### src/rtl/uart_pkg.sv
// uart_pkg: shared UART defaults (DBIT, SB_TICK, BAUD_DIV) and the 2-bit transmitter FSM encoding
package uart_pkg;
  localparam int DBIT_DEF = 8;
  localparam int SB_TICK_DEF = 16;
  localparam int BAUD_DIV_DEF = 163;
  typedef logic [1:0] state_t;
  localparam logic [1:0] IDLE = 2'd0;
  localparam logic [1:0] START = 2'd1;
  localparam logic [1:0] DATA = 2'd2;
  localparam logic [1:0] STOP = 2'd3;
endpackage

### src/rtl/uart_tx_fifo.sv
// uart_tx_fifo: sync FIFO, registered count; in clk, reset(async low), push, pop, din; out dout, empty, full
module uart_tx_fifo #(
  parameter int DEPTH = 4,
  parameter int W = 8
) (
  input  logic         clk,
  input  logic         reset,
  input  logic         push,
  input  logic         pop,
  input  logic [W-1:0] din,
  output logic [W-1:0] dout,
  output logic         empty,
  output logic         full
);
  localparam int AW = $clog2(DEPTH);
  logic [W-1:0] mem [DEPTH];
  logic [AW-1:0] wp, rp;
  logic [AW:0] cnt;
  logic do_push, do_pop;
  assign empty = cnt == '0;
  assign full = cnt == (AW+1)'(DEPTH);
  assign do_push = push && !full;
  assign do_pop = pop && !empty;
  assign dout = mem[rp];
  always_ff @(posedge clk or negedge reset)
    if (!reset) begin
      wp <= '0;
      rp <= '0;
      cnt <= '0;
    end else begin
      wp <= wp + AW'(do_push);
      rp <= rp + AW'(do_pop);
      cnt <= cnt + (AW+1)'(do_push) - (AW+1)'(do_pop);
    end
  always_ff @(posedge clk)
    if (do_push) mem[wp] <= din;
endmodule

### src/rtl/uart_tx.sv
// uart_tx: 8N1 UART transmitter with FIFO; in clk, reset(async low), tx_wr, tx_din[7:0]; out tx_full, tx_busy, tx_done_tick, tx
module uart_tx import uart_pkg::*; #(
  parameter int DBIT = DBIT_DEF,
  parameter int SB_TICK = SB_TICK_DEF,
  parameter int BAUD_DIV = BAUD_DIV_DEF,
  parameter int FIFO_DEPTH = 4
) (
  input  logic       clk,
  input  logic       reset,
  input  logic       tx_wr,
  input  logic [7:0] tx_din,
  output logic       tx_full,
  output logic       tx_busy,
  output logic       tx_done_tick,
  output logic       tx
);
  localparam int BW = $clog2(BAUD_DIV);
  localparam int NW = $clog2(DBIT);
  localparam int SW = $clog2(SB_TICK > 16 ? SB_TICK : 16);
  state_t state, state_n;
  logic [BW-1:0] bc;
  logic [SW-1:0] s, s_n;
  logic [NW-1:0] n, n_n;
  logic [7:0] b, b_n, dout;
  logic tx_r, tx_n, pop, empty, s_tick;
  uart_tx_fifo #(.DEPTH(FIFO_DEPTH), .W(8)) u_fifo (
    .clk(clk),
    .reset(reset),
    .push(tx_wr),
    .pop(pop),
    .din(tx_din),
    .dout(dout),
    .empty(empty),
    .full(tx_full)
  );
  assign s_tick = bc == BW'(BAUD_DIV - 1);
  assign tx_busy = state != IDLE || !empty;
  assign tx = tx_r;
  always_ff @(posedge clk or negedge reset)
    if (!reset) bc <= '0;
    else bc <= (state == IDLE || s_tick) ? '0 : bc + BW'(1);
  always_comb begin
    state_n = state;
    s_n = s;
    n_n = n;
    b_n = b;
    tx_n = tx_r;
    pop = 1'b0;
    tx_done_tick = 1'b0;
    case (state)
      IDLE: begin
        tx_n = 1'b1;
        if (!empty) begin
          pop = 1'b1;
          b_n = dout;
          s_n = '0;
          state_n = START;
          tx_n = 1'b0;
        end
      end
      START:
        if (s_tick) begin
          if (s == SW'(15)) begin
            state_n = DATA;
            s_n = '0;
            n_n = '0;
            tx_n = b[0];
          end else s_n = s + SW'(1);
        end
      DATA:
        if (s_tick) begin
          if (s == SW'(15)) begin
            s_n = '0;
            b_n = b >> 1;
            if (n == NW'(DBIT - 1)) begin
              state_n = STOP;
              tx_n = 1'b1;
            end else begin
              n_n = n + NW'(1);
              tx_n = b[1];
            end
          end else s_n = s + SW'(1);
        end
      STOP:
        if (s_tick) begin
          if (s == SW'(SB_TICK - 1)) begin
            state_n = IDLE;
            tx_done_tick = 1'b1;
          end else s_n = s + SW'(1);
        end
    endcase
  end
  always_ff @(posedge clk or negedge reset)
    if (!reset) begin
      state <= IDLE;
      s <= '0;
      n <= '0;
      b <= '0;
      tx_r <= 1'b1;
    end else begin
      state <= state_n;
      s <= s_n;
      n <= n_n;
      b <= b_n;
      tx_r <= tx_n;
    end
endmodule

### config.mk
export PLATFORM = ihp-sg13g2
export DESIGN_NAME = uart_tx
export DESIGN_NICKNAME = d
export VERILOG_FILES = /design/src/rtl/uart_pkg.sv /design/src/rtl/uart_tx_fifo.sv /design/src/rtl/uart_tx.sv
export SDC_FILE = /design/constraint.sdc
export NUM_CORES = 1
export LEC_CHECK = 0
export ABC_AREA = 1
export BUFFER_PORTS_ARGS = -buffer_cell sg13g2_buf_2
export CORE_MARGIN = 22
export CORE_UTILIZATION = 50
export DETAILED_ROUTE_END_ITERATION = 7
export PLACE_DENSITY_LB_ADDON = 0.12
export REMOVE_ABC_BUFFERS = 1
export SLEW_MARGIN = 25
export SYNTH_ARGS = -nofsm -noshare
export SYNTH_HDL_FRONTEND = slang
export SYNTH_SLANG_ARGS = --single-unit
### constraint.sdc
create_clock -name clk -period 1.1 [get_ports clk]
set_input_delay 0.055 -clock clk [delete_from_list [all_inputs] [get_ports clk]]
set_output_delay 0.055 -clock clk [all_outputs]
set_load 0.02 [all_outputs]
==> flow_summary.toml, run 1 <==
[critical_path]
critical_path_required_ns = 1.04
path_delay_family = "simple AND/OR/NAND/NOR gates"
crit_path_cell_trace = "nand2_2 -> inv_2 -> nand2_2 -> nor2b_2 -> nand3_1 -> nor2_1 -> buf_2"
critPathBufInv = 2
r2r-start = "s[1]$_DFFE_PN0P_"
start_kind = "flip-flop"
crit_slowest_cell = "dfrbpq_2"
path_depth = 7
reg2reg_slack_ns = 0.06
max_stage_delay_ns = 0.20
critPathKind = "reg2out"
end_kind = "output port"
reg2regPathDepth = 11
cp.arrival_ns = 1.05
regToRegEndpoint = "state[0]$_DFFE_PN0P_"
crit_path_frequent_cell = "nand2_2"
cp_max_fo = 3

[floorplan]
dieWidth_um = 153
dieArea_um2 = 23300
core_um2 = 11500
rows = 28
top_level_ports = 15
initial_core_util_pct = 51.5
n_tap_cell = 0
die_h_um = 153

[synthesis]
syn_inst = 395
synthTopCellsByCount = "100 x nand2_1, 65 x dfrbpq_1, 50 x o21ai_1"
synth_area_um2 = 5910
ys.warnings.count = 1
synth_area_leaders = "dfrbpq_1 54%, nand2_1 12%, o21ai_1 7.7%"
synth_seq_cells = 65
netlist.area_leader.share_pct = 53.9
syn_avg_cell_area_um2 = 15.0
ys_seq_area_share_pct = 53.9
ys.flop_type = "dfrbpq_1"
synth.most_common_cell = "nand2_1"
yosysTopAreaCell = "dfrbpq_1"
ys_types = 25

[clocking]
cts_sinks = 65
htree_levels = 4
cts_tree = "done"
root_buffer = "buf_4"
cts.path.max_buffers = 2
clock_latency_ns = 0.34
cts_made_buffers = 17
clkTransAtPathRegs_ns = 0.03

[layout]
fin_nets = 519
antenna_cells = 0
area_delta_synth_final_pct = 23.5
final_core_util_pct = 63.6
nFillCells = 608
fin_area_um2 = 7300
drive_above_1_share_pct = 17.7

[placement]
finalWeightedCongestion = 0.476
portBuffers = 14
hpwl_um = 6900
placement.setup.worst_slack_ns = 0.0279
placed_area_um2 = 6480

[sta]
final-setup-viol-count = 1
hold_viol_final = 0
fmax_mhz = 903
drv_fanout = 1
maxSlewViolCount = 0
fin_crit_sh_pct = 101
holdWs_ns = 0.290
slew-limit-headroom_pct = 91.0
worst_slew_pin_slew_ns = 0.225
period_minus_slack_ns = 1.11
skew_ns = 0.00632
rsz0062_at_grt = "yes"
layout_setup_ws_ns = -0.00799

[detailed_routing]
vias = 2751
drc = 0
wirelength_um = 9600
final_antenna_net_count = 0
drtIter0Drc = 139
wl_per_cell_um = 18.4
routed_via_density = 5.28
drt-pass1-iter-count = 4

[global_route]
track_usage_pct = 5.92
grt_pass1_vias = 2754
antenna_found_initial = 0
grt_pass1_wl_um = 15800
overflow = 0
grt_max_degree = 17

[worst_hold_path]
hold_start = "u_fifo.mem[2][4]$_DFFE_PP_"
hp-class = "reg2reg"
hold_path_end = "u_fifo.mem[2][4]$_DFFE_PP_"
hold_depth = 2

[status]
violations = "max-fanout violations, negative setup slack"
status = "finished, violations left"

[power]
p_per_area_nw_per_um2 = 993
static-leakage-power_nw = 302
power_w = 0.00725
vdd_drop_max_mv = 13.9

[run]
cap_violations = 0
==> logic make-up (layout without fill, tap and decap cells) <==
group	count (synthesis)	after routing	share of synthesized area [%]
simple gates	189	189	26.0
buf+inv	61	156	6.97
flops	65	65	53.9
compound gates	71	71	11.1
xor+xnor	8	8	1.96
other cells	1	32	0.123
==> metal layers <==
layer / vias up / global-route usage, % / wire length [um]
Metal2: 1199 / 15.0 / 5310
Metal1: 1517 / - / -
Metal5: - / 0 / 0
Metal3: 35 / 9.36 / 4030
Metal4: 0 / 0 / 264
==> cell usage in the layout, fill, tap and decap left out <==
| master | instances |
|---|---|
| nor2_2 | 6 |
| dfrbpq_1 | 60 |
| nor2_1 | 24 |
| nor4_1 | 1 |
| nor3_1 | 8 |
| o21ai_1 | 50 |
| inv_4 | 2 |
| inv_1 | 56 |
| dfrbpq_2 | 5 |
| buf_1 | 29 |
| nor4_2 | 1 |
| dlygate4sd3_1 | 10 |
| inv_2 | 6 |
| a21oi_2 | 2 |
| xor2_1 | 2 |
| nand3_1 | 27 |
| nand2_1 | 95 |
| buf_8 | 20 |
| nor3_2 | 1 |
| buf_4 | 5 |
| nor2b_1 | 4 |
| nor2b_2 | 1 |
| tiehi | 32 |
| xnor2_1 | 6 |
| buf_2 | 28 |
| nand2b_1 | 6 |
| nand2_2 | 15 |
| a21oi_1 | 19 |
==> where the power goes <==
part | internal [W] | switching (W)
clock network | 0.00114 | 0.000693
logic | 0.000512 | 0.000653
registers | 0.00405 | 0.000208
total | 0.00570 | 0.00155
==> tightest hold or removal path: cells and delay by family (launching register included) <==
family	cells	cell delay, ns
flip-flops	1	0.17
AND/OR/NAND/NOR	1	0.04
AO/OA/AOI/OAI	1	0.04
==> cell type report <==
type                    instances  area [um2]  area share [%]
clock inverters                15        81.6            1.12
clock buffers                  17         392            5.37
flip-flops and latches         65        3190            43.7
inverters                      49         288            3.95
tie cells                      32         232            3.18
repair buffers                 75         780            10.7
multi-input cells             268        2330            32.0
==> state kept, by name (all words and copies together), names as in the netlist <==
| signal | flops |
|---|---|
| u_fifo.cnt | 3 |
| bc | 8 |
| u_fifo.mem | 32 |
| tx | 1 |
| s | 4 |
| u_fifo.rp | 2 |
| n | 3 |
| state | 2 |
| u_fifo.wp | 2 |
| b | 8 |
==> how the worst max path moves through the flow <==
stage	slack [ns]	to	from
2_1_floorplan	0.02	u_fifo.mem[0][0]$_DFFE_PP_	u_fifo.cnt[1]$_DFF_PN0_
3_3_place_gp	0.05	u_fifo.mem[2][0]$_DFFE_PP_	u_fifo.cnt[1]$_DFF_PN0_
3_5_place_dp	0.03	u_fifo.mem[2][3]$_DFFE_PP_	u_fifo.cnt[1]$_DFF_PN0_
4_1_cts	-0.01	tx_done_tick	s[1]$_DFFE_PN0P_
5_1_grt	-0.11	tx_done_tick	s[1]$_DFFE_PN0P_
6_report	-0.008	tx_done_tick	s[1]$_DFFE_PN0P_
==> repair_timing <==
action,in CTS,in global routing
hold endpoints to repair,36,0
hold buffers,10,0
resized for setup,5,16
setup endpoints to repair,3,25
setup buffers,8,8
pin swaps,3,6
==> per-stage QoR <==
stage	setup TNS [ns]	instances
finish	-0.00799	521
global route	-0.208	521
CTS	-0.0138	513
detailed placement	0	464
global placement	0	464
floorplan	0	414
No activity file was read; power rests on OpenSTA's default activity.
==> run 2: changes to the inputs <==
--- a/config.mk
+++ b/config.mk
@@ -15,4 +15,5 @@
 export SLEW_MARGIN = 25
 export SYNTH_ARGS = -nofsm -noshare
 export SYNTH_HDL_FRONTEND = slang
+export SYNTH_HIERARCHICAL = 1
 export SYNTH_SLANG_ARGS = --single-unit
==> constraint.sdc (replaced) <==
create_clock -name clk -period 1.1 [get_ports clk]
set_input_delay 0.11 -clock clk [delete_from_list [all_inputs] [get_ports clk]]
set_output_delay 0.11 -clock clk [all_outputs]
set_load 0.02 [all_outputs]
==> run 2 against run 1 <==
Compared with the run above:
- the flow finishes with violations (max-fanout violations)
- setup slack improved by 0.019 ns
- clock skew is 0.0039 ns lower
- clock-buffer cell count unchanged
- via count grew 0.22%
- global-route usage shrank 0.11 points
- clock power is essentially flat
- combinational power grew 120%
- register-to-register slack is essentially flat
- sequential cell count stayed put
- utilization shrank 2.0 points
- area after synthesis grew 2.0%
- critical path type unchanged
- critical endpoint unchanged
- largest cell class unchanged
- largest power group unchanged
==> flow_summary.toml, run 2 <==
[synthesis]
synthTopCellsByCount = "95 x nand2_1, 65 x dfrbpq_1, 40 x o21ai_1"
synth_seq_cells = 65
ys_seq_area_share_pct = 52.8
ys.warnings.count = 4
syn_avg_cell_area_um2 = 15.7
ys.flop_type = "dfrbpq_1"
synth_area_leaders = "dfrbpq_1 53%, nand2_1 11%, o21ai_1 6.0%"
synth_area_um2 = 6030
ys_types = 32
syn_inst = 385
synth.most_common_cell = "nand2_1"
yosysTopAreaCell = "dfrbpq_1"
netlist.area_leader.share_pct = 52.8

[sta]
final-setup-viol-count = 0
skew_ns = 0.00245
rsz0062_at_grt = "yes"
fmax_mhz = 918
drv_fanout = 1
hold_viol_final = 0
maxSlewViolCount = 0
holdWs_ns = 0.0141
slew-limit-headroom_pct = 91.6
worst_slew_pin_slew_ns = 0.212
period_minus_slack_ns = 1.09
fin_crit_sh_pct = 99.0
setup_tns_ns = 0

[detailed_routing]
wl_metal2_um = 5360
drtIter0Drc = 122
wirelength_um = 9750
final_antenna_net_count = 0
drt-pass1-iter-count = 4
wl_metal4_um = 199
drc = 0
wl_per_cell_um = 19.6
maxUsedRoutingLayer = "Metal4"
vias = 2757
routed_via_density = 5.55
metal3_wirelength_um = 4190

[layout]
largestRegisters = "u_fifo/mem: 32 flops, b: 8 flops, bc: 8 flops"
final_common_cell = "nand2_1"
final_cell_mix = "92 x nand2_1, 55 x dfrbpq_1, 45 x inv_1"
largest_register_ffs = 32
regMostFlops = "u_fifo/mem"
nFillCells = 614
multi_input_comb_area_um2 = 2450
drive_above_1_share_pct = 21.9
final_core_util_pct = 61.6
fin_nets = 495
regArea_um2 = 3200
area_delta_synth_final_pct = 18.4
antenna_cells = 0

[floorplan]
top_level_ports = 15
core_um2 = 11600
dieArea_um2 = 23700
rows = 28
die_h_um = 154
initial_core_util_pct = 52.1
n_tap_cell = 0
dieWidth_um = 154

[clocking]
ctsHoldBuffers = 0
cts_tree = "done"
root_buffer = "buf_4"
cts.path.max_buffers = 2
clock_latency_ns = 0.33
cts_made_buffers = 17
htree_levels = 4
cts_sinks = 65
clkTransAtPathRegs_ns = 0.03

[placement]
finalWeightedCongestion = 0.474
portBuffers = 14
hpwl_um = 7170

[global_route]
grt_pass1_wl_um = 15800
antenna_found_initial = 0
track_usage_pct = 5.81
grt_pass1_vias = 2761
overflow = 0
grt_max_degree = 17

[power]
p_per_area_nw_per_um2 = 1330
power_w = 0.00946
static-leakage-power_nw = 316
vdd_drop_max_mv = 12.5

[critical_path]
start_kind = "flip-flop"
cp_max_fo = 3
r2r-start = "s[1]$_DFFE_PN0P_"
end_kind = "output port"
reg2reg_slack_ns = 0.05
startpoint = "s[1]$_DFFE_PN0P_"
critical_path_required_ns = 0.99
critPathKind = "reg2out"
cp.arrival_ns = 0.98

[worst_hold_path]
hold_start = "tx_wr"
hp-class = "in2reg"

[run]
cap_violations = 0

[status]
violations = "max-fanout violations"
status = "finished, violations left"
run 2: changes by cell type after synthesis, sizes merged, moves of 2 or more:
| cell | delta |
|---|---|
| a22oi | +8 |
| inv | -11 |
| mux2 | +6 |
| nand2 | +6 |
| nand2b | -3 |
| nor2 | -3 |
| nor2b | -2 |
| o21ai | -10 |
run 2: logic make-up after synthesis:
logic type | after synthesis | synth area share [%]
xor+xnor | 6 | 1.44
other cells | 1 | 0.120
simple gates | 188 | 26.1
flops | 65 | 52.8
compound gates | 69 | 10.8
buf+inv | 50 | 6.77
mux | 6 | 1.96
run 2: through the flow:
step | cells | area (um2) | worst slack [ns]
finish | 497 | 7140 | 0.0109
global route | 497 | 7140 | -0.0611
CTS | 488 | 7020 | -0.0145
detailed placement | 450 | 6460 | 0.0484
global placement | 450 | 6460 | 0.0696
floorplan | 404 | 6070 | 0.0242
run 2: power by group:
part	internal, W	switching (W)	total [W]
Combinational	0.00113	0.00145	0.00258
Clock	0.00113	0.000709	0.00184
Sequential	0.00460	0.000436	0.00504
run 2: area by class of cell:
cell class,count,area share [%]
Clock inverter,15,1.14
Timing Repair Buffer,61,7.70
Multi-Input combinational cell,269,34.3
Clock buffer,17,5.49
Tie cell,32,3.25
Sequential cell,65,44.9
Inverter,38,3.20
run 2: critical path, cell delays in order (launching register included):
cell and delay (ns):
dfrbpq_2 0.20, nand2_2 0.07, nor2_2 0.07, nand3b_1 0.13, nor2_2 0.08, buf_2 0.10
run 2: timing repair:
item	4_1_cts	5_1_grt
cloned	0	0
setup buffers	6	9
setup endpoints to repair	2	41
pin swaps	4	7
resized for setup	12	14
run 2: path summary, 6_finish.rpt:
kind,to,depth (start not counted)
hold reg to reg,bc[0]$_DFF_PN0_,1
setup / recovery,tx_done_tick,5
hold / removal,u_fifo/wp[0]$_DFF_PN0_,3
max in group asynchronous,b[3]$_DFFE_PN0P_,2
min in group asynchronous,u_fifo/wp[1]$_DFF_PN0_,1
setup reg to reg,b[3]$_DFFE_PN0P_,9
run 2: routing by layer:
metal   global-route usage (%)  vias to the layer above
Metal3                    9.07                       53
Metal4                  0.0583                        0
Metal1                       -                     1479
Metal2                    14.8                     1225
Metal5                       0                        -
